Note: the PDK is modified. The flow below ran on IHP SG13G2 with a modified .lib file, in which the cells' delays, pin capacitances and power were randomly rescaled. The results are therefore not those of the original IHP SG13G2. The other PDK files (.lef, .gds, wire RC) are unchanged.

**src/rtl/main_memory_arbiter_pkg.sv**
```systemverilog
// Shared types and configuration for the main-memory arbiter.
package main_memory_arbiter_pkg;

  // Main-memory bus geometry used as the default for every arbiter instance.
  localparam int CFG_ADDRESS_WIDTH = 32;
  localparam int CFG_DATA_WIDTH    = 32;

  // Default requester count and the matching id width.
  localparam int CFG_NUM_REQ  = 4;
  localparam int ARB_ID_WIDTH = $clog2(CFG_NUM_REQ);

  // Arbiter FSM states.
  typedef enum logic [1:0] {
    IDLE    = 2'd0,
    ISSUE   = 2'd1,
    RELEASE = 2'd2
  } arb_state_t;

  // Id width for an arbitrary requester count (never narrower than one bit).
  function automatic int arb_id_width(input int num_req);
    return (num_req < 2) ? 1 : $clog2(num_req);
  endfunction

endpackage

```
**src/rtl/main_memory_arbiter_if.sv**
```systemverilog
// Requester and main-memory signal bundle of the arbiter.
//
// Handshake: a requester raises req_read/req_write (level) and holds it until
// it sees req_ready or req_error for its index. The arbiter holds
// main_memory_*_request, address and write data stable until main memory
// answers with main_memory_ready (read data valid in the same cycle).
interface main_memory_arbiter_if #(
  parameter int NUM_REQ                   = main_memory_arbiter_pkg::CFG_NUM_REQ,
  parameter int MAIN_MEMORY_ADDRESS_WIDTH = main_memory_arbiter_pkg::CFG_ADDRESS_WIDTH,
  parameter int MAIN_MEMORY_DATA_WIDTH    = main_memory_arbiter_pkg::CFG_DATA_WIDTH
);
  logic [NUM_REQ-1:0]                           req_read;
  logic [NUM_REQ-1:0]                           req_write;
  logic [NUM_REQ*MAIN_MEMORY_ADDRESS_WIDTH-1:0] req_address;
  logic [NUM_REQ*MAIN_MEMORY_DATA_WIDTH-1:0]    req_write_data;
  logic [NUM_REQ-1:0]                           req_grant;
  logic [NUM_REQ-1:0]                           req_ready;
  logic [NUM_REQ-1:0]                           req_error;
  logic [MAIN_MEMORY_DATA_WIDTH-1:0]            req_read_data;
  logic                                         main_memory_read_request;
  logic                                         main_memory_write_request;
  logic [MAIN_MEMORY_ADDRESS_WIDTH-1:0]         main_memory_address;
  logic [MAIN_MEMORY_DATA_WIDTH-1:0]            main_memory_write_data;
  logic [MAIN_MEMORY_DATA_WIDTH-1:0]            main_memory_read_data;
  logic                                         main_memory_ready;

  // Arbiter side: drives grants, responses and the memory strobes.
  modport master (
    input  req_read, req_write, req_address, req_write_data,
    input  main_memory_read_data, main_memory_ready,
    output req_grant, req_ready, req_error, req_read_data,
    output main_memory_read_request, main_memory_write_request,
    output main_memory_address, main_memory_write_data
  );

  // Environment side: requesters plus main memory.
  modport slave (
    output req_read, req_write, req_address, req_write_data,
    output main_memory_read_data, main_memory_ready,
    input  req_grant, req_ready, req_error, req_read_data,
    input  main_memory_read_request, main_memory_write_request,
    input  main_memory_address, main_memory_write_data
  );
endinterface

```
**src/rtl/main_memory_arbiter_rr_priority_picker.sv**
```systemverilog
// Combinational round-robin picker: first pending index after ptr, wrapping.
module main_memory_arbiter_rr_priority_picker #(
  parameter int NUM_REQ = 4,
  parameter int ID_W    = 2
) (
  input  logic [NUM_REQ-1:0] pending,
  input  logic [ID_W-1:0]    ptr,
  output logic [ID_W-1:0]    winner,
  output logic               valid
);

  // Walk from the farthest candidate back to ptr+1 so the nearest one wins.
  always_comb begin
    int               cand;
    logic [ID_W-1:0]  idx;
    winner = '0;
    valid  = |pending;
    for (int k = NUM_REQ; k >= 1; k--) begin
      cand = (int'(ptr) + k) % NUM_REQ;
      idx  = ID_W'(cand);
      if (pending[idx]) winner = idx;
    end
  end

endmodule

```
**src/rtl/main_memory_arbiter.sv**
```systemverilog
// Round-robin arbiter sharing one main-memory port between NUM_REQ L3 FSMs.
module main_memory_arbiter
  import main_memory_arbiter_pkg::*;
#(
  parameter int NUM_REQ                   = CFG_NUM_REQ,
  parameter int TIMEOUT_CYCLES            = 1024,
  parameter int MAIN_MEMORY_ADDRESS_WIDTH = CFG_ADDRESS_WIDTH,
  parameter int MAIN_MEMORY_DATA_WIDTH    = CFG_DATA_WIDTH
) (
  input  logic                 clk,
  input  logic                 reset,
  main_memory_arbiter_if.master bus,
  output arb_state_t           dbg_state
);

  localparam int AW   = MAIN_MEMORY_ADDRESS_WIDTH;
  localparam int DW   = MAIN_MEMORY_DATA_WIDTH;
  localparam int ID_W = arb_id_width(NUM_REQ);
  // A zero timeout never fires; otherwise the last waiting cycle is count N-1.
  localparam bit          TO_EN   = (TIMEOUT_CYCLES != 0);
  localparam logic [31:0] TO_LAST = TO_EN ? 32'(TIMEOUT_CYCLES - 1) : 32'd0;

  arb_state_t         state_q, state_d;
  logic [ID_W-1:0]    id_q, id_d;
  logic [ID_W-1:0]    ptr_q, ptr_d;
  logic [31:0]        cnt_q, cnt_d;
  logic [NUM_REQ-1:0] grant_q, grant_d;
  logic [NUM_REQ-1:0] ready_q, ready_d;
  logic [NUM_REQ-1:0] error_q, error_d;
  logic [DW-1:0]      rdata_q, rdata_d;
  logic               rd_req_q, rd_req_d;
  logic               wr_req_q, wr_req_d;
  logic [AW-1:0]      addr_q, addr_d;
  logic [DW-1:0]      wdata_q, wdata_d;

  logic [AW-1:0]      addr_arr [NUM_REQ];
  logic [DW-1:0]      data_arr [NUM_REQ];
  logic [ID_W-1:0]    pick_id;
  logic               pick_valid;
  logic               timeout_hit;

  for (genvar g = 0; g < NUM_REQ; g++) begin : g_slice
    assign addr_arr[g] = bus.req_address[g*AW +: AW];
    assign data_arr[g] = bus.req_write_data[g*DW +: DW];
  end

  main_memory_arbiter_rr_priority_picker #(
    .NUM_REQ (NUM_REQ),
    .ID_W    (ID_W)
  ) u_picker (
    .pending (bus.req_read | bus.req_write),
    .ptr     (ptr_q),
    .winner  (pick_id),
    .valid   (pick_valid)
  );

  assign timeout_hit = TO_EN && (cnt_q == TO_LAST);

  // Next-state and registered-output computation for the arbiter FSM.
  always_comb begin
    state_d  = state_q;
    id_d     = id_q;
    ptr_d    = ptr_q;
    cnt_d    = cnt_q;
    grant_d  = grant_q;
    ready_d  = '0;
    error_d  = '0;
    rdata_d  = rdata_q;
    rd_req_d = rd_req_q;
    wr_req_d = wr_req_q;
    addr_d   = addr_q;
    wdata_d  = wdata_q;
    case (state_q)
      IDLE: begin
        if (pick_valid) begin
          // A write wins over a read from the same requester: writeback first.
          id_d             = pick_id;
          addr_d           = addr_arr[pick_id];
          wdata_d          = data_arr[pick_id];
          wr_req_d         = bus.req_write[pick_id];
          rd_req_d         = !bus.req_write[pick_id];
          grant_d          = '0;
          grant_d[pick_id] = 1'b1;
          cnt_d            = '0;
          state_d          = ISSUE;
        end
      end
      ISSUE: begin
        if (bus.main_memory_ready) begin
          if (rd_req_q) rdata_d = bus.main_memory_read_data;
          rd_req_d       = 1'b0;
          wr_req_d       = 1'b0;
          ready_d[id_q]  = 1'b1;
          ptr_d          = id_q;
          state_d        = RELEASE;
        end else if (timeout_hit) begin
          rd_req_d       = 1'b0;
          wr_req_d       = 1'b0;
          error_d[id_q]  = 1'b1;
          ptr_d          = id_q;
          state_d        = RELEASE;
        end else begin
          cnt_d = cnt_q + 32'd1;
        end
      end
      RELEASE: begin
        // Dead cycle lets the owner drop its request before re-arbitration.
        grant_d = '0;
        cnt_d   = '0;
        state_d = IDLE;
      end
      default: state_d = IDLE;
    endcase
  end

  // State and output registers; reset aborts any transaction silently.
  always_ff @(posedge clk or posedge reset) begin
    if (reset) begin
      state_q  <= IDLE;
      id_q     <= '0;
      ptr_q    <= ID_W'(NUM_REQ - 1);
      cnt_q    <= '0;
      grant_q  <= '0;
      ready_q  <= '0;
      error_q  <= '0;
      rdata_q  <= '0;
      rd_req_q <= 1'b0;
      wr_req_q <= 1'b0;
      addr_q   <= '0;
      wdata_q  <= '0;
    end else begin
      state_q  <= state_d;
      id_q     <= id_d;
      ptr_q    <= ptr_d;
      cnt_q    <= cnt_d;
      grant_q  <= grant_d;
      ready_q  <= ready_d;
      error_q  <= error_d;
      rdata_q  <= rdata_d;
      rd_req_q <= rd_req_d;
      wr_req_q <= wr_req_d;
      addr_q   <= addr_d;
      wdata_q  <= wdata_d;
    end
  end

  assign bus.req_grant                 = grant_q;
  assign bus.req_ready                 = ready_q;
  assign bus.req_error                 = error_q;
  assign bus.req_read_data             = rdata_q;
  assign bus.main_memory_read_request  = rd_req_q;
  assign bus.main_memory_write_request = wr_req_q;
  assign bus.main_memory_address       = addr_q;
  assign bus.main_memory_write_data    = wdata_q;
  assign dbg_state                     = state_q;

endmodule

```
**src/flat_wrapper.sv**
```systemverilog
// flat-port wrapper written by rule: the top's interface ports become plain ports
module main_memory_arbiter_flat import main_memory_arbiter_pkg::*;
#(
  parameter int NUM_REQ                   = CFG_NUM_REQ,
  parameter int TIMEOUT_CYCLES            = 1024,
  parameter int MAIN_MEMORY_ADDRESS_WIDTH = CFG_ADDRESS_WIDTH,
  parameter int MAIN_MEMORY_DATA_WIDTH    = CFG_DATA_WIDTH
)
  (clk, reset, dbg_state, bus_req_read, bus_req_write, bus_req_address, bus_req_write_data, bus_main_memory_read_data, bus_main_memory_ready, bus_req_grant, bus_req_ready, bus_req_error, bus_req_read_data, bus_main_memory_read_request, bus_main_memory_write_request, bus_main_memory_address, bus_main_memory_write_data);
  main_memory_arbiter_if #(.NUM_REQ(NUM_REQ), .MAIN_MEMORY_ADDRESS_WIDTH(MAIN_MEMORY_ADDRESS_WIDTH), .MAIN_MEMORY_DATA_WIDTH(MAIN_MEMORY_DATA_WIDTH)) bus_i ();
  input  logic clk;
  input  logic reset;
  output arb_state_t dbg_state;
  input wire logic [$bits(bus_i.req_read)-1:0] bus_req_read;
  input wire logic [$bits(bus_i.req_write)-1:0] bus_req_write;
  input wire logic [$bits(bus_i.req_address)-1:0] bus_req_address;
  input wire logic [$bits(bus_i.req_write_data)-1:0] bus_req_write_data;
  input wire logic [$bits(bus_i.main_memory_read_data)-1:0] bus_main_memory_read_data;
  input wire logic [$bits(bus_i.main_memory_ready)-1:0] bus_main_memory_ready;
  output wire logic [$bits(bus_i.req_grant)-1:0] bus_req_grant;
  output wire logic [$bits(bus_i.req_ready)-1:0] bus_req_ready;
  output wire logic [$bits(bus_i.req_error)-1:0] bus_req_error;
  output wire logic [$bits(bus_i.req_read_data)-1:0] bus_req_read_data;
  output wire logic [$bits(bus_i.main_memory_read_request)-1:0] bus_main_memory_read_request;
  output wire logic [$bits(bus_i.main_memory_write_request)-1:0] bus_main_memory_write_request;
  output wire logic [$bits(bus_i.main_memory_address)-1:0] bus_main_memory_address;
  output wire logic [$bits(bus_i.main_memory_write_data)-1:0] bus_main_memory_write_data;
  assign bus_i.req_read = bus_req_read;
  assign bus_i.req_write = bus_req_write;
  assign bus_i.req_address = bus_req_address;
  assign bus_i.req_write_data = bus_req_write_data;
  assign bus_i.main_memory_read_data = bus_main_memory_read_data;
  assign bus_i.main_memory_ready = bus_main_memory_ready;
  assign bus_req_grant = bus_i.req_grant;
  assign bus_req_ready = bus_i.req_ready;
  assign bus_req_error = bus_i.req_error;
  assign bus_req_read_data = bus_i.req_read_data;
  assign bus_main_memory_read_request = bus_i.main_memory_read_request;
  assign bus_main_memory_write_request = bus_i.main_memory_write_request;
  assign bus_main_memory_address = bus_i.main_memory_address;
  assign bus_main_memory_write_data = bus_i.main_memory_write_data;
  main_memory_arbiter #(.NUM_REQ(NUM_REQ), .TIMEOUT_CYCLES(TIMEOUT_CYCLES), .MAIN_MEMORY_ADDRESS_WIDTH(MAIN_MEMORY_ADDRESS_WIDTH), .MAIN_MEMORY_DATA_WIDTH(MAIN_MEMORY_DATA_WIDTH)) u_core (.clk(clk), .reset(reset), .bus(bus_i), .dbg_state(dbg_state));
endmodule
```
**config.mk**
```make
export PLATFORM = ihp-sg13g2
export DESIGN_NAME = main_memory_arbiter_flat
export DESIGN_NICKNAME = d
export VERILOG_FILES = /design/src/rtl/main_memory_arbiter_pkg.sv /design/src/rtl/main_memory_arbiter_if.sv /design/src/rtl/main_memory_arbiter_rr_priority_picker.sv /design/src/rtl/main_memory_arbiter.sv /design/src/flat_wrapper.sv
export SDC_FILE = /design/constraint.sdc
export NUM_CORES = 1
export LEC_CHECK = 0
export ABC_AREA = 0
export BUFFER_PORTS_ARGS = -buffer_cell sg13g2_buf_2
export CORE_MARGIN = 24
export CORE_UTILIZATION = 53
export CTS_BUF_LIST = sg13g2_buf_8
export DETAILED_ROUTE_END_ITERATION = 10
export LIB_FILES = /design/modified/sg13g2_stdcell_typ_1p20V_25C.lib
export MAX_ROUTING_LAYER = Metal4
export PLACE_DENSITY = 0.91
export SYNTH_ARGS = -nofsm -noshare
export SYNTH_HDL_FRONTEND = slang
export SYNTH_SLANG_ARGS = --single-unit
export TNS_END_PERCENT = 50
```
**constraint.sdc**
```tcl
create_clock -name clk -period 9.8 [get_ports clk]
set_input_delay 0 -clock clk [delete_from_list [all_inputs] [get_ports clk]]
set_output_delay 0 -clock clk [all_outputs]
set_load 0.03 [all_outputs]
```
**ihp-sg13g2_excerpts/config.mk**
```make
# Excerpt of ihp-sg13g2/config.mk
# The design's config.mk overrides what is set with ?=.
export DONT_USE_CELLS += \
sg13g2_lgcp_1 \
sg13g2_sighold \
sg13g2_slgcp_1 \
sg13g2_dfrbp_2
export MIN_ROUTING_LAYER    ?= Metal2
export MAX_ROUTING_LAYER    ?= Metal5
```
**ihp-sg13g2_excerpts/tech.lef**
```lef
# Excerpt of ihp-sg13g2/lef/sg13g2_tech.lef
LAYER Metal2
  TYPE ROUTING ;
  DIRECTION VERTICAL ;
  PITCH 0.48 ;
  WIDTH 0.20 ;
END Metal2
LAYER Metal3
  TYPE ROUTING ;
  DIRECTION HORIZONTAL ;
  PITCH 0.42 ;
  WIDTH 0.20 ;
END Metal3
LAYER Metal4
  TYPE ROUTING ;
  DIRECTION VERTICAL ;
  PITCH 0.48 ;
  WIDTH 0.20 ;
END Metal4
LAYER Metal5
  TYPE ROUTING ;
  DIRECTION HORIZONTAL ;
  PITCH 0.42 ;
  WIDTH 0.20 ;
END Metal5
# Excerpt of ihp-sg13g2/lef/sg13g2_stdcell.lef
SITE CoreSite
  CLASS CORE ;
  SIZE 0.48 BY 3.78 ;
END CoreSite
```
**ihp-sg13g2_excerpts/setRC.tcl**
```tcl
# Excerpt of ihp-sg13g2/setRC.tcl
# Resistance in kohm and capacitance in pF, per um of wire. Final timing uses extracted values instead.
set_layer_rc -layer Metal2 -resistance 2.53519E-03 -capacitance 1.69121E-04
set_layer_rc -layer Metal3 -resistance 1.54329E-03 -capacitance 1.82832E-04
set_layer_rc -layer Metal4 -resistance 6.31424E-04 -capacitance 1.66454E-04
set_layer_rc -layer Metal5 -resistance 6.84051E-04 -capacitance 8.57431E-05
set_wire_rc -signal -resistance 2.07259E-03 -capacitance 1.73072E-04
set_wire_rc -clock -resistance 2.48603E-03 -capacitance 1.44812E-04
```
**ihp-sg13g2_excerpts/modified/cells.lib**
```liberty
/* Modified .lib (not the original IHP SG13G2 values) */
/* An excerpt, not the whole library; the values are the modified ones that the flow read. It holds,
   for a selection of cell families, the type with the most total area after synthesis of run 1. It
   also covers part of the worst setup path after synthesis of run 1. Delay tables are given for
   some arcs of that path, cut to the rows and columns near its slews and loads. Where several
   tables fit an arc's edges, the slowest sets its delay; tables that set no delay on this path are
   left out. Further tables are examples, with their first few index points only. Everything else is
   left out. */
/* /design/modified/sg13g2_stdcell_typ_1p20V_25C.lib (modified) */
library (sg13g2_stdcell_typ_1p20V_25C) {
  delay_model : table_lookup;
  capacitive_load_unit (1,pf);
  leakage_power_unit : "1pW";
  time_unit : "1ns";
  voltage_unit : "1V";
  input_threshold_pct_fall : 50;
  input_threshold_pct_rise : 50;
  nom_voltage : 1.2;
  output_threshold_pct_fall : 50;
  output_threshold_pct_rise : 50;
  slew_lower_threshold_pct_fall : 20;
  slew_lower_threshold_pct_rise : 20;
  slew_upper_threshold_pct_fall : 80;
  slew_upper_threshold_pct_rise : 80;
  power_lut_template (POWER_7x7ds1) {
    variable_1 : input_transition_time;
    variable_2 : total_output_net_capacitance;
  }
  lu_table_template (TIMING_DELAY_7x7ds1) {
    variable_1 : input_net_transition;
    variable_2 : total_output_net_capacitance;
  }
  power_lut_template (passive_POWER_7x1ds1) {
    variable_1 : input_transition_time;
  }
  cell (sg13g2_a22oi_1) {
    area : 10.8486;
    cell_leakage_power : 274.953;
    pin (Y) {
      direction : "output";
      function : "!((A1*A2)+(B1*B2))";
      timing () {
        related_pin : "A1";
        timing_sense : negative_unate;
        timing_type : combinational;
        cell_rise (TIMING_DELAY_7x7ds1) {
          index_1 ("0.0186, 0.0966, 0.174");
          index_2 ("0.001, 0.0234, 0.039");
          values ( \
            "0.0508308, 0.174417, 0.259197", \
            "0.0771063, 0.205725, 0.290855", \
            "0.0927315, 0.231784, 0.317676" \
          );
        }
      }
      internal_power () {
        related_pin : "B2";
        rise_power (POWER_7x7ds1) {
          index_1 ("0.0186, 0.0966, 0.174");
          index_2 ("0.001, 0.0234");
          values ( \
            "0.0034367, 0.00376122", \
            "0.00308501, 0.00346092", \
            "0.00315461, 0.00343514" \
          );
        }
      }
    }
    pin (A1) {
      direction : "input";
      capacitance : 0.00313465;
    }
    pin (A2) {
      direction : "input";
      capacitance : 0.00312665;
    }
    pin (B1) {
      direction : "input";
      capacitance : 0.00306825;
    }
    pin (B2) {
      direction : "input";
      capacitance : 0.00304554;
    }
  }
  cell (sg13g2_and2_1) {
    area : 9.072;
    cell_leakage_power : 195.406;
    pin (X) {
      direction : "output";
      function : "(A*B)";
      timing () {
        related_pin : "A";
        timing_sense : positive_unate;
        timing_type : combinational;
        cell_rise (TIMING_DELAY_7x7ds1) {
          index_1 ("0.0186, 0.0966, 0.174");
          index_2 ("0.001, 0.0234");
          values ( \
            "0.08022, 0.163449", \
            "0.11917, 0.203576", \
            "0.144729, 0.230136" \
          );
        }
      }
    }
    pin (A) {
      direction : "input";
      capacitance : 0.00277139;
    }
    pin (B) {
      direction : "input";
      capacitance : 0.00276437;
    }
  }
  cell (sg13g2_buf_1) {
    area : 7.2576;
    cell_leakage_power : 209.602;
    pin (X) {
      direction : "output";
      function : "A";
      timing () {
        related_pin : "A";
        timing_sense : positive_unate;
        timing_type : combinational;
        cell_rise (TIMING_DELAY_7x7ds1) {
          index_1 ("0.0186, 0.0966, 0.174");
          index_2 ("0.001, 0.0234");
          values ( \
            "0.0611321, 0.141837", \
            "0.102058, 0.18355", \
            "0.127659, 0.210058" \
          );
        }
      }
    }
    pin (A) {
      direction : "input";
      capacitance : 0.00319138;
    }
  }
  cell (sg13g2_dfrbpq_1) {
    area : 48.9888;
    cell_leakage_power : 786.195;
    pin (Q) {
      direction : "output";
      function : "IQ";
      timing () {
        related_pin : "CLK";
        timing_sense : non_unate;
        timing_type : rising_edge;
        cell_rise (TIMING_DELAY_7x7ds1) {
          index_1 ("0.0186, 0.0966, 0.174");
          index_2 ("0.001, 0.0234");
          values ( \
            "0.26573, 0.376645", \
            "0.329601, 0.441493", \
            "0.373238, 0.484925" \
          );
        }
      }
    }
    pin (CLK) {
      direction : "input";
      capacitance : 0.00340671;
      internal_power () {
        rise_power (passive_POWER_7x1ds1) {
          index_1 ("0.0186, 0.0966, 0.174");
          values ( \
            "0.0101631, 0.00980766, 0.00983195" \
          );
        }
      }
    }
    pin (D) {
      direction : "input";
      capacitance : 0.00174613;
    }
    pin (RESET_B) {
      direction : "input";
      capacitance : 0.00625659;
    }
    ff (IQ,IQN) {
      clear : "RESET_B'";
      clocked_on : "CLK";
      next_state : "D";
    }
  }
  cell (sg13g2_inv_1) {
    area : 5.4432;
    cell_leakage_power : 92.6147;
    pin (Y) {
      direction : "output";
      function : "!(A)";
      timing () {
        related_pin : "A";
        timing_sense : negative_unate;
        timing_type : combinational;
        cell_rise (TIMING_DELAY_7x7ds1) {
          index_1 ("0.0186, 0.0966");
          index_2 ("0.001, 0.0234, 0.039");
          values ( \
            "0.0347543, 0.143476, 0.216552", \
            "0.0673184, 0.215271, 0.291258" \
          );
        }
      }
    }
    pin (A) {
      direction : "input";
      capacitance : 0.00309685;
    }
  }
  cell (sg13g2_mux2_1) {
    area : 18.144;
    cell_leakage_power : 342.411;
    pin (X) {
      direction : "output";
      function : "(!S*A0)+(S*A1)";
      timing () {
        related_pin : "A0";
        timing_sense : positive_unate;
        timing_type : combinational;
        cell_rise (TIMING_DELAY_7x7ds1) {
          index_1 ("0.0186, 0.0966, 0.174");
          index_2 ("0.001, 0.0234");
          values ( \
            "0.0987584, 0.187037", \
            "0.143152, 0.231846", \
            "0.173361, 0.263172" \
          );
        }
      }
      internal_power () {
        related_pin : "S";
        rise_power (POWER_7x7ds1) {
          index_1 ("0.0186, 0.0966");
          index_2 ("0.001, 0.0234, 0.039");
          values ( \
            "0.0133429, 0.0139023, 0.0139428", \
            "0.0132086, 0.0137397, 0.0138255" \
          );
        }
      }
    }
    pin (A0) {
      direction : "input";
      capacitance : 0.00300299;
    }
    pin (A1) {
      direction : "input";
      capacitance : 0.00311538;
    }
    pin (S) {
      direction : "input";
      capacitance : 0.00545433;
    }
  }
  cell (sg13g2_nand2_1) {
    area : 7.2576;
    cell_leakage_power : 179.553;
    pin (Y) {
      direction : "output";
      function : "!(A*B)";
    }
    pin (A) {
      direction : "input";
      capacitance : 0.00346312;
    }
    pin (B) {
      direction : "input";
      capacitance : 0.00357374;
    }
  }
  cell (sg13g2_nand4_1) {
    area : 10.8864;
    pin (Y) {
      direction : "output";
      function : "!(A*B*C*D)";
      timing () {
        related_pin : "C";
        timing_sense : negative_unate;
        timing_type : combinational;
        cell_fall (TIMING_DELAY_7x7ds1) {
          index_1 ("0.0966, 0.174, 0.3294, 0.6408");
          index_2 ("0.001, 0.0234, 0.039");
          values ( \
            "0.105888, 0.289973, 0.414126", \
            "0.123991, 0.316302, 0.441156", \
            "0.150729, 0.363591, 0.492432", \
            "0.186692, 0.444208, 0.584396" \
          );
        }
      }
    }
    pin (A) {
      direction : "input";
      capacitance : 0.00344524;
    }
    pin (B) {
      direction : "input";
      capacitance : 0.00361241;
    }
    pin (C) {
      direction : "input";
      capacitance : 0.00363488;
    }
    pin (D) {
      direction : "input";
      capacitance : 0.00359921;
    }
  }
  cell (sg13g2_nor2_1) {
    area : 7.2576;
    cell_leakage_power : 104.484;
    pin (Y) {
      direction : "output";
      function : "!(A+B)";
    }
    pin (A) {
      direction : "input";
      capacitance : 0.00465224;
    }
    pin (B) {
      direction : "input";
      capacitance : 0.00446616;
    }
  }
  cell (sg13g2_nor4_2) {
    area : 21.7728;
    pin (Y) {
      direction : "output";
      function : "!(A+B+C+D)";
      timing () {
        related_pin : "A";
        timing_sense : negative_unate;
        timing_type : combinational;
        cell_rise (TIMING_DELAY_7x7ds1) {
          index_1 ("0.0966, 0.174");
          index_2 ("0.001, 0.0468");
          values ( \
            "0.230955, 0.696483", \
            "0.259101, 0.729495" \
          );
        }
      }
    }
    pin (A) {
      direction : "input";
      capacitance : 0.00881109;
    }
    pin (B) {
      direction : "input";
      capacitance : 0.00874725;
    }
    pin (C) {
      direction : "input";
      capacitance : 0.00867825;
    }
    pin (D) {
      direction : "input";
      capacitance : 0.00846697;
    }
  }
  cell (sg13g2_o21ai_1) {
    area : 9.072;
    cell_leakage_power : 214.022;
    pin (Y) {
      direction : "output";
      function : "!((A1+A2)*B1)";
      timing () {
        related_pin : "A1";
        timing_sense : negative_unate;
        timing_type : combinational;
        cell_rise (TIMING_DELAY_7x7ds1) {
          index_1 ("0.0186, 0.0966");
          index_2 ("0.001, 0.0234");
          values ( \
            "0.0935781, 0.313078", \
            "0.133488, 0.358445" \
          );
        }
      }
    }
    pin (A1) {
      direction : "input";
      capacitance : 0.0034727;
    }
    pin (A2) {
      direction : "input";
      capacitance : 0.00344082;
    }
    pin (B1) {
      direction : "input";
      capacitance : 0.00330592;
    }
  }
  cell (sg13g2_or3_1) {
    area : 12.7008;
    cell_leakage_power : 237.75;
    pin (X) {
      direction : "output";
      function : "(A+B+C)";
    }
    pin (A) {
      direction : "input";
      capacitance : 0.0038654;
    }
    pin (B) {
      direction : "input";
      capacitance : 0.00376617;
    }
    pin (C) {
      direction : "input";
      capacitance : 0.00358059;
    }
  }
  cell (sg13g2_or4_2) {
    area : 16.3296;
    pin (X) {
      direction : "output";
      function : "(A+B+C+D)";
      timing () {
        related_pin : "A";
        timing_sense : positive_unate;
        timing_type : combinational;
        cell_fall (TIMING_DELAY_7x7ds1) {
          index_1 ("0.0966, 0.174, 0.3294, 0.6408");
          index_2 ("0.001, 0.0468");
          values ( \
            "0.361035, 0.508231", \
            "0.388363, 0.536026", \
            "0.43156, 0.581322", \
            "0.494591, 0.650703" \
          );
        }
      }
    }
    pin (A) {
      direction : "input";
      capacitance : 0.0038262;
    }
    pin (B) {
      direction : "input";
      capacitance : 0.00371774;
    }
    pin (C) {
      direction : "input";
      capacitance : 0.00367061;
    }
    pin (D) {
      direction : "input";
      capacitance : 0.00354331;
    }
  }
  cell (sg13g2_xor2_1) {
    area : 14.5152;
    cell_leakage_power : 260.592;
    pin (X) {
      direction : "output";
      function : "(A^B)";
      timing () {
        related_pin : "B";
        timing_sense : positive_unate;
        timing_type : combinational;
        when : "!A";
        cell_fall (TIMING_DELAY_7x7ds1) {
          index_1 ("0.0966, 0.174, 0.3294");
          index_2 ("0.001, 0.0234, 0.039");
          values ( \
            "0.177241, 0.275764, 0.331841", \
            "0.210824, 0.311826, 0.368575", \
            "0.258436, 0.364367, 0.421223" \
          );
        }
      }
    }
    pin (A) {
      direction : "input";
      capacitance : 0.0075263;
    }
    pin (B) {
      direction : "input";
      capacitance : 0.00672765;
    }
  }
}
```
Results with the modified .lib:
# After elaboration in Yosys (flattened, before gate mapping)
# Cells that the tools add are included.
[totals]
input_bits = 299
ff_bits = 148
output_inout_bits = 112
elab_cells = 98
[classes]
order_cmp = 9
n_mux = 47
bitwise = 2
n_eq_ne = 7
n_addsub = 5
n_reduce_logical = 16
[ops]
columns = ["operator", "n"]
rows = [
  ["$mux 32", 7],
  ["$bmux 32 s2", 2],
  ["$pmux 32 s3", 1],
  ["$add 32x1->32 const B", 1],
  ["$eq 32x10->1 const B", 1],
  ["$mux 4", 6],
  ["$lt 2x3->1 const B", 6],
  ["$mux 2", 9],
  ["$mux 1", 11],
  ["$bmux 1 s2", 5],
  ["$pmux 4 s2", 1],
  ["$reduce_and 2->1", 4],
  ["$reduce_and 3->1", 2],
  ["$reduce_bool 2->1", 3],
  ["$add 2x1->2 const B", 2],
  ["$add 2x2->2 const B", 2],
  ["$demux 1 s2", 2],
  ["$ge 2x1->1 const B", 2],
  ["$ne 2x2->1 const B", 2],
  ["$or 4x4->4", 1],
  ["$pmux 1 s2", 2],
  ["$pmux 2 s2", 1],
  ["$reduce_and 4->1", 1],
  ["$reduce_or 4->1", 1],
  ["10 further kinds", 11],
]

# Longest topological paths before layout
# Gate-level depths: netlist of run 1.
[depth]
ltp_word = 13
mapped_depth = 11
mapped_depth_nobuf = 6

# By module
# Synthesis of run 1 repeated with hierarchy kept, for this count alone.
[unflattened]
cells_unflattened = 602
area_unflattened_um2 = 14413.4
[by_module_without_submodules]
columns = ["mod", "area_each_um2", "seq_area_each_um2", "cells_each", "n_inst"]
rows = [
  ["main_memory_arbiter", 14266.5, 7250.3, 587, 1],
  ["main_memory_arbiter_rr_priority_picker", 146.9, 0.0, 15, 1],
]

# Least setup slack after synthesis of run 1
# Ideal clock, no wire load.
[synth_timing]
path_kind = "register to register"
startpoint = "register u_core.cnt_q[0]"
endpoint = "register u_core.cnt_q[27]"
arrival_time_ps = 2141
path_stages_with_launch = 7
period_less_slack_ps = 2376
path_buffers = 0
required_ps = 9565
slack_ps = 7424
setup_ps = 235
path_cell_list = "dfrbpq_1 > nand4_1 > or4_2 > nor4_2 > nand4_1 > xor2_1 > nor2_1"
[synth_between]
elab_chain_cells = 4
elab_cells_between_ends = 7
cone_classes = "add/sub: 1; eq/ne: 2; mux: 3; reduce/logical: 1"
[synth_rtl]
columns = ["item", "line", "rtl"]
rows = [
  ["start, declared", "main_memory_arbiter.sv:26", "logic [31:0] cnt_q, cnt_d;"],
  ["start signal, assigned", "main_memory_arbiter.sv:135", "cnt_q <= cnt_d;"],
  ["$add 32x1->32", "main_memory_arbiter.sv:103", "cnt_d = cnt_q + 32'd1;"],
  ["$mux 32", "main_memory_arbiter.sv:96", "end else if (timeout_hit) begin"],
  ["$mux 32", "main_memory_arbiter.sv:89", "if (bus.main_memory_ready) begin"],
  ["$pmux 32 s3", "main_memory_arbiter.sv:73", "case (state_q)"],
]
# Parallel ways exist; a longest one is shown, timed or not. The select of a mux whose other input is x is not followed.
# A chain may end at the register's enable or synchronous reset.

# Worst setup path in the final report of run 1
[layout_timing]
startpoint = "register u_core.ptr_q[1]"
endpoint = "register u_core.addr_q[4], in the netlist u_core.bus.main_memory_address[4]"
[layout_between]
elab_chain_cells = 11
elab_cells_between_ends = 20
cone_classes = "add/sub: 4; mux: 15; bitwise: 1"
[layout_rtl]
columns = ["item", "line", "rtl"]
rows = [
  ["start, declared", "main_memory_arbiter.sv:25", "logic [ID_W-1:0] ptr_q, ptr_d;"],
  ["start signal, assigned", "main_memory_arbiter.sv:121", "ptr_q <= ID_W'(NUM_REQ - 1);"],
  ["start signal, assigned", "main_memory_arbiter.sv:134", "ptr_q <= ptr_d;"],
  ["$add 2x1->2", "main_memory_arbiter_rr_priority_picker.sv:19", "cand = (int'(ptr) + k) % NUM_REQ;"],
  ["$bmux 1 s2", "main_memory_arbiter_rr_priority_picker.sv:21", "if (pending[idx]) winner = idx;"],
  ["$mux 1 (not written as such)", "main_memory_arbiter_rr_priority_picker.sv:21", ""],
  ["$mux 2 (3 in series)", "main_memory_arbiter_rr_priority_picker.sv:21", ""],
  ["$mux 2 *", "main_memory_arbiter_rr_priority_picker.sv:21", ""],
  ["$not 2->3 (not written as such) *", "main_memory_arbiter.sv:78", "addr_d = addr_arr[pick_id];"],
  ["$bmux 32 s2 *", "main_memory_arbiter.sv:78", ""],
  ["$mux 32 (not written as such) * (2 in series)", "main_memory_arbiter.sv:78", ""],
  ["end signal, assigned", "main_memory_arbiter.sv:142", "addr_q <= addr_d;"],
  ["end, declared", "main_memory_arbiter.sv:33", "logic [AW-1:0] addr_q, addr_d;"],
]
# Mark *: on every way between the ends. The rest lies on a longest branch, timed or not. The select of a mux whose other input is x is not followed.

# Cells and area after synthesis of run 1, for the excerpt's cell types
[synth_cells_by_type]
columns = ["cell_type", "n", "area_um2"]
rows = [
  ["dfrbpq_1", 148, 7250.3],
  ["mux2_1", 77, 1397.1],
  ["a22oi_1", 88, 954.7],
  ["buf_1", 60, 435.5],
  ["inv_1", 80, 435.5],
  ["nand2_1", 44, 319.3],
  ["xor2_1", 20, 290.3],
  ["nor2_1", 38, 275.8],
  ["and2_1", 28, 254.0],
  ["o21ai_1", 14, 127.0],
  ["nand4_1", 10, 108.9],
  ["or3_1", 6, 76.2],
  ["nor4_2", 3, 65.3],
  ["or4_2", 1, 16.3],
  ["other types (18)", 172, 1977.7],
  ["total", 789, 13983.9],
]

# Worst setup path after synthesis of run 1, arc by arc
# Ideal clock, no wire load.
[synth_path_start]
path_kind = "register to register"
launch_clk_at_ns = 0.0000
[synth_path_arcs]
columns = ["cell_type", "pins", "edge_in_out", "input_transition_ns", "fanout", "load_pF", "cell_delay_ns"]
rows = [
  ["dfrbpq_1", "CLK to Q", "rise to rise", 0.0000, 6, 0.0212, 0.3506],
  ["nand4_1", "C to Y", "rise to fall", 0.1613, 5, 0.0242, 0.3181],
  ["or4_2", "A to X", "fall to fall", 0.2998, 4, 0.0272, 0.5088],
  ["nor4_2", "A to Y", "fall to rise", 0.1325, 5, 0.0187, 0.4246],
  ["nand4_1", "C to Y", "rise to fall", 0.4030, 1, 0.0066, 0.2153],
  ["xor2_1", "B to X", "fall to fall", 0.1471, 1, 0.0044, 0.2141],
  ["nor2_1", "B to Y", "fall to rise", 0.1077, 1, 0.0017, 0.1097],
]
[synth_path_end]
arrival_time_ns = 2.1412
required_ns = 9.5652
slack_ns = 7.4240

Results with the modified .lib:
==> results of run 1 <==
repair_timing:
| action | CTS | global route |
|---|---|---|
| endpoints found under the setup margin | 0 | 0 |
| setup buffers | 0 | 0 |
| hold endpoints to repair | 102 | 0 |
| hold buffers | 202 | 0 |
cell families after synthesis:
logic type,Yosys count,share of synthesized area
compound gates,199,0.1607
simple gates,195,0.1266
flops,148,0.5185
buf+inv,144,0.06565
mux,78,0.1026
xor+xnor,25,0.02595
power by group:
group / switching (W) / internal, W
Clock: 0.000263 / 0.000515
Sequential: 0.000122 / 0.00104
Combinational: 0.000896 / 0.00102
Total: 0.00128 / 0.00257
metrics by stage:
stage | util | cell area (µm²) | setup WS [ns]
final | 0.8718 | 22460 | 5.226
after global routing | 0.8718 | 22460 | 4.924
after CTS | 0.8718 | 22460 | 5.522
after floorplan | - | 13990 | 3.660
after detailed placement | 0.6963 | 17940 | 6.485
after global placement | 0.6963 | 17940 | 6.665
cells in the final DEF (no fill, tap or decap), drive strengths merged, types with 7 or more instances in the layout:
| master | n |
|---|---|
| a221oi | 51 |
| a21oi | 44 |
| o21ai | 14 |
| nor2 | 39 |
| nor4 | 12 |
| dfrbpq | 148 |
| nor3 | 9 |
| nor2b | 7 |
| nand2 | 44 |
| buf | 557 |
| inv | 92 |
| mux2 | 77 |
| dlygate4sd3 | 202 |
| nand4 | 10 |
| a22oi | 88 |
| xor2 | 20 |
| and2 | 28 |
| nand3 | 19 |
worst max-delay path, cell delays in order, from the launching register on:
cell	delay [ns]
sg13g2_dfrbpq_1	0.36
sg13g2_buf_1	0.24
sg13g2_nor2b_1	0.17
sg13g2_a21oi_1	0.12
sg13g2_a22oi_1	0.24
sg13g2_nor2b_1	0.74
sg13g2_buf_1	0.44
sg13g2_buf_1	0.27
sg13g2_buf_1	0.24
sg13g2_buf_1	0.27
sg13g2_a221oi_1	0.13
sg13g2_dlygate4sd3_1	0.54
sg13g2_a22oi_1	0.10
sg13g2_dlygate4sd3_1	0.50
path summary, 6_finish.rpt:
kind	to	slack (ns)	start
worst max-delay path	u_core.bus.main_memory_address[4]	5.23	u_core.ptr_q[1]
worst min register to register	u_core.bus.main_memory_write_request	0.52	u_core.bus.main_memory_write_request
max in group asynchronous	u_core.cnt_q[2]	7.06	reset
worst max register to register	u_core.bus.main_memory_address[4]	5.23	u_core.ptr_q[1]
worst min-delay path	u_core.bus.main_memory_address[5]	0.05	bus_req_address[101]
min in group asynchronous	u_core.bus.req_read_data[19]	0.53	reset
registers in the layout, summed over array words and instances, names as in the netlist:
name / flops
u_core.bus.main_memory_address: 32
u_core.bus.main_memory_write_data: 32
u_core.bus.req_read_data: 32
u_core.cnt_q: 32
u_core.bus.req_error: 4
u_core.bus.req_grant: 4
u_core.bus.req_ready: 4
u_core.dbg_state: 2
u_core.id_q: 2
u_core.ptr_q: 2
u_core.bus.main_memory_read_request: 1
u_core.bus.main_memory_write_request: 1
area by class of cell:
cell class	instances	area [µm²]
clock buffer	49	1156
clock inverter	12	65.32
fill	685	3302
inverter	80	435.5
multi-input combinational	497	5819
sequential	148	7250
timing repair buffer	710	7729
layer usage:
metal / global-route usage / vias to the layer above / part of all wire
Metal1: - / 4384 / -
Metal2: 0.4778 / 5186 / 0.44
Metal3: 0.2647 / 1199 / 0.40
Metal4: 0.05931 / 0 / 0.16
Metal5: - / - / 0
==> results.md, run 1 <==
* HPWL Detailed at 39050 µm
* Final count of hold timing violations at 0
* Post-Place Cells at between 1k and 1.5k
* Worst vdd rail ir drop at a little over 4000 µV
* Wire length reported by the detailed router at 66140 µm
* Count of instances resized after the clock tree is built at 0
* Final antenna-violating net count at 0
* Final cell count without fillers at approximately 1.5k
* Cell with the most instances after synthesis: sg13g2_dfrbpq_1
* Setup repair after global routing missed its margin: false
* Post-layout min period at 4.574 ns
* H-tree depth at 5
* Number of nets in the synthesized netlist at 1088
* Warnings, synthesis at 1
* Max Transition Viols Final at 0
* Post-detailed-route via-to-cell ratio at around 7.2
* Number of design-rule violations left by the first detailed-router iteration at ~1.4k
* Failing checks: fanout limit
* Remaining max-slew budget at the tightest pin at 0.6446
* Clock-pin transition on the worst setup and hold timing paths at about 0.04 ns
* Result of the run: finished, violations left
* Std cell rows at 42
* Initial antenna violation count at 0
* Via count of the first global-routing pass at 10.40k
* Synthesis-to-layout area growth at 60.54%
* Total overflow reported by the global router at 0
* Fraction of layout instances using a drive strength above 1 at 0.3108
* Sum of Metal4 wire segment lengths after detailed routing at between 10000 and 15000 µm
* Final weighted congestion of routability-driven global placement at about 0.82
* Clock sinks at about 150
* Detail Route Metal3 WL at 26390 µm
* Arrival @ worst endpoint at approximately 4.8 ns
* Synth cell count leaders: sg13g2_dfrbpq_1 (148), sg13g2_a22oi_1 (88), sg13g2_inv_1 (80)
* Final Total Pwr at roughly 0.0039 W
* Min-Delay Path Class: in2reg
* Fin Setup TNS at 0 ns
* Clock tree skew after final layout at about 0.013 ns
* Average footprint of a synthesized cell at 17.73 µm²
* Hold-critical path depth at 4
* Top area cells in the synthesized netlist: sg13g2_dfrbpq_1 (52%), sg13g2_mux2_1 (10%), sg13g2_a22oi_1 (6.8%)
* Die W at 210.5 µm
* Floorplan Core Area at about 26000 µm²
* Fraction of the yosys area taken by sequential cells at 0.5185
* Total CTS buffers at about 50
* Die area at 44290 µm²
* Pins over their fanout limit at 1
* Synthesized area at around 14000 µm²
* Clk buf depth at 3
* Final-report setup violation count at 0
* Total via count after detailed routing at 10.77k
* Total routing usage reported by global routing at 0.2671
* Max Cap Violations at 0
* Boundary pin count at between 400 and 500
* Post-route fraction of the period consumed by the critical path at 0.4668
* Proportion of netlist area held by the largest area contributor at 0.5185
* Cell count after synthesis at 789
* Insertion delay of the later-clocked pin in the worst-skew pair at 0.44 ns
* Cell type with the largest total area after synthesis: sg13g2_dfrbpq_1
* Drt first pass iters at 5
* Fmax at 218.6 MHz
* Post-DR wirelength/cell at 44.21 µm
* Worst EP required at about 10 ns
* Drc violations at 0
* Startpoint types: flip-flop
* Setup CP Type: reg2reg
* Largest net degree at the start of global routing at 17
* Starting density of the core at 0.5430
* Static leakage at between 800 and 900 nW
* Final-stage net count at ~1.8k
* Die Span Y at approximately 210 µm
* Clock root cell: sg13g2_buf_8
* Input/output buffers at 410
* Wire length of the first global-routing pass at ~93000 µm
* Antenna fix cells at 0
* Number of tap cells added at floorplan at 0
* Transition time of the tightest slew-check pin at slightly below 0.9 ns
* Number of library cell types mapped by synthesis at 32
* Number of storage elements in the synthesis netlist at between 100 and 150
* Detailed-routing wirelength on Metal2 at 29070 µm
* Number of cells traversed by the worst register-to-register path at 13
* Worst Hold Slack at a little under 0.05 ns
* Pwr Density at ~170 nW/µm²
* Sort of element at the end of the critical path: flip-flop
* CTS tree: built
* CP Max Fanout at 8
* Top flip-flop cell by instance count after synthesis: sg13g2_dfrbpq_1
No activity file was read; power rests on OpenSTA's default activity.
==> inputs of run 2 (changes only) <==
--- a/config.mk
+++ b/config.mk
@@ -8,12 +8,12 @@
 export ABC_AREA = 0
 export BUFFER_PORTS_ARGS = -buffer_cell sg13g2_buf_2
 export CORE_MARGIN = 24
-export CORE_UTILIZATION = 53
+export CORE_UTILIZATION = 44
 export CTS_BUF_LIST = sg13g2_buf_8
 export DETAILED_ROUTE_END_ITERATION = 10
 export LIB_FILES = /design/modified/sg13g2_stdcell_typ_1p20V_25C.lib
 export MAX_ROUTING_LAYER = Metal4
-export PLACE_DENSITY = 0.91
+export PLACE_DENSITY = 0.81
 export SYNTH_ARGS = -nofsm -noshare
 export SYNTH_HDL_FRONTEND = slang
 export SYNTH_SLANG_ARGS = --single-unit
==> constraint.sdc (replaced) <==
create_clock -name clk -period 4 [get_ports clk]
set_input_delay 0 -clock clk [delete_from_list [all_inputs] [get_ports clk]]
set_output_delay 0 -clock clk [all_outputs]
set_load 0.03 [all_outputs]
Results with the modified .lib:
==> run 2 against run 1 <==
Compared with the run above: the run still ends with fanout limit unresolved; setup slack worse by 5.0 ns; core utilization down 14 points; die area grew 16%; final cell count increased by 0.27%; routed wire length shrank 15%; critical path depth shrank 1; hold slack lost 0.010 ns; final area rose by 0.29%; flip-flop and latch count unchanged; power grew 140%; first-iteration DRC count fell by 28%; critical endpoint is now u_core.bus.main_memory_address[12].
==> results.md, run 2 (synthesis results as in run 1) <==
* Input/output buffers at 410 (unchanged)
* HPWL Detailed at 37910 µm (was 39050 µm)
* Pre-CTS worst setup slack at 0.9201 ns (was 6.485 ns)
* Count of filler cells inserted in the layout at 1199 (was 685)
* Transition time of the tightest slew-check pin at 0.8712 ns (was 0.8911 ns)
* Clk buf depth at 3 (unchanged)
* Floorplan Core Area at 30960 µm² (was 25760 µm²)
* Remaining max-slew budget at the tightest pin at 0.6525 (was 0.6446)
* Result of the run: finished, violations left (unchanged)
* Total CTS buffers at 49 (unchanged)
* Final-report setup violation count at 0 (unchanged)
* Final setup margin at 0.2300 ns (was 5.226 ns)
* Fmax at 265.3 MHz (was 218.6 MHz)
* Setup repair after global routing missed its margin: false (unchanged)
* Static leakage at 1335 nW (was 826.4 nW)
* Min-Delay Path Class: in2async (was in2reg)
* Post-route fraction of the period consumed by the critical path at 0.9425 (was 0.4668)
* Number of design-rule violations left by the first detailed-router iteration at 984 (was 1375)
* Clock tree skew after final layout at 0.009944 ns (was 0.01345 ns)
* Wire length of the first global-routing pass at 79880 µm (was 93300 µm)
* Final weighted congestion of routability-driven global placement at 0.8217 (was 0.8189)
* Drt first pass iters at 5 (unchanged)
* Boundary pin count at 411 (unchanged)
* Startpoint of the worst register-to-register path: u_core.ptr_q[1] (unchanged)
* Failing checks: fanout limit (unchanged)
* H-tree depth at 5 (unchanged)
* Max Cap Violations at 0 (unchanged)
* Die W at 226.3 µm (was 210.5 µm)
* Drc violations at 0 (unchanged)
* Sort of element at the end of the critical path: flip-flop (unchanged)
* Clock root cell: sg13g2_buf_8 (unchanged)
* Pwr Density at 409.4 nW/µm² (was 171.5 nW/µm²)
* R2R Setup Slk at 0.23 ns (was 5.23 ns)
* Commonest cells after routing, fill and taps aside: sg13g2_buf_2 (417), sg13g2_dlygate4sd3_1 (204), sg13g2_dfrbpq_1 (148) (was sg13g2_buf_2 (410), sg13g2_dlygate4sd3_1 (202), sg13g2_dfrbpq_1 (148))
* Final-stage net count at 1789 (was 1785)
* Setup CP Type: reg2reg (unchanged)
* Antenna fix cells at 0 (unchanged)
* Startpoint types: flip-flop (unchanged)
* Capture instance of the worst register-to-register path: u_core.bus.main_memory_address[12] (was u_core.bus.main_memory_address[4])
* Fraction of layout instances using a drive strength above 1 at 0.3160 (was 0.3108)
* Number of cells traversed by the worst register-to-register path at 12 (was 13)
* Initial antenna violation count at 0 (unchanged)
* Worst EP required at 4.23 ns (was 10.03 ns)
* Fraction of Metal3 tracks used by global routing at 0.2112 (was 0.2647)
* Final count of hold timing violations at 0 (unchanged)
* GR peak layer: Metal2 (unchanged)
* Die area at 51210 µm² (was 44290 µm²)
* Setup repair bufs after CTS at 0 (unchanged)
* Final Total Pwr at 0.009220 W (was 0.003850 W)
* Worst vdd rail ir drop at 6081 µV (was 4034 µV)
* Clock-pin transition on the worst setup and hold timing paths at 0.03 ns (was 0.04 ns)
* Total overflow reported by the global router at 0 (unchanged)
* CP Max Fanout at 8 (unchanged)
* Synthesis-to-layout area growth at 61.01% (was 60.54%)
* Total routing usage reported by global routing at 0.1958 (was 0.2671)
* Clock sinks at 148 (unchanged)
* Global-route Metal2 utilization at 0.3510 (was 0.4778)
* Post-DR wirelength/cell at 37.39 µm (was 44.21 µm)
* Largest net degree at the start of global routing at 17 (unchanged)
* Via count of the first global-routing pass at 9624 (was 10.40k)
* Starting density of the core at 0.4517 (was 0.5430)
* Total via count after detailed routing at 9676 (was 10.77k)
* Post-detailed-route via-to-cell ratio at 6.451 (was 7.199)
* Number of tap cells added at floorplan at 0 (unchanged)
* Die Span Y at 226.3 µm (was 210.5 µm)
* Final antenna-violating net count at 0 (unchanged)
* Std cell rows at 46 (was 42)
* Fin Setup TNS at 0 ns (unchanged)
* Most frequent standard cell in the layout excluding fill and tap cells: sg13g2_buf_2 (unchanged)
* Wire length reported by the detailed router at 56090 µm (was 66140 µm)
* Arrival @ worst endpoint at 4.00 ns (was 4.80 ns)
* Pins over their fanout limit at 1 (unchanged)
* Insertion delay of the later-clocked pin in the worst-skew pair at 0.44 ns (about the same)
* Post-layout min period at 3.770 ns (was 4.574 ns)
* Max Transition Viols Final at 0 (unchanged)
* Metal4 layer usage reported by global route at 0.02092 (was 0.05931)
* CTS tree: built (unchanged)
run 2: changes by cell type in the layout (fill, tap and decap cells not counted), sizes merged:
| cell | before | now |
|---|---|---|
| buf | 557 | 559 |
| dlygate4sd3 | 202 | 204 |
run 2: critical path, cell delays in order, from the launching register on:
cell,delay [ns]
sg13g2_dfrbpq_1,0.36
sg13g2_buf_1,0.22
sg13g2_nor2b_1,0.18
sg13g2_a22oi_1,0.11
sg13g2_and4_1,0.22
sg13g2_nor2b_1,0.41
sg13g2_buf_1,0.32
sg13g2_buf_1,0.27
sg13g2_buf_1,0.26
sg13g2_a221oi_1,0.13
sg13g2_dlygate4sd3_1,0.52
sg13g2_a22oi_1,0.08
sg13g2_dlygate4sd3_1,0.49
run 2: stage by stage:
stage | util | instances | area [µm²] | hold slack, ns
6_report | 0.7273 | 1500 | 22520 | 0.03858
5_1_grt | 0.7273 | 1500 | 22520 | 0.02233
4_1_cts | 0.7272 | 1500 | 22520 | 0.03062
3_5_place_dp | 0.5802 | 1235 | 17960 | 0.2493
3_3_place_gp | 0.5802 | 1235 | 17960 | 0.2445
2_1_floorplan | - | 789 | 13990 | 0.1616
run 2: layout make-up:
type,count,area [µm²],area share
flip-flops and latches,148,7250,0.3219
clock inverters,12,65.32,0.002900
inverters,80,437.3,0.01942
multi-input cells,497,5822,0.2585
clock buffers,49,1156,0.05132
repair buffers,714,7789,0.3459
run 2: metal layers:
metal	share of wire	wire length, µm
Metal2	0.48	26930
Metal3	0.43	24130
Metal4	0.090	5022
Metal5	0	0
run 2: how the worst max path moves through the flow:
stage / start / to / slack (ns)
after floorplan: reset / u_core.bus.main_memory_address[0] / 0.71
after global routing: u_core.ptr_q[1] / u_core.bus.main_memory_address[12] / 0.07
after CTS: u_core.ptr_q[1] / u_core.bus.main_memory_write_data[19] / 0.13
after detailed placement: u_core.ptr_q[1] / u_core.bus.main_memory_write_data[12] / 0.92
after global placement: u_core.ptr_q[1] / u_core.bus.main_memory_write_data[12] / 1.10
final: u_core.ptr_q[1] / u_core.bus.main_memory_address[12] / 0.23
run 2: power by group:
group	switching, W	internal (W)
logic	0.00202	0.00254
registers	0.000257	0.00254
clock network	0.000602	0.00126
total	0.00288	0.00634
run 2: repair_timing:
item	in CTS	in global routing
endpoints found under the setup margin	0	4
gates resized for setup	0	1
hold buffers	204	0
endpoints found under the hold margin	104	0
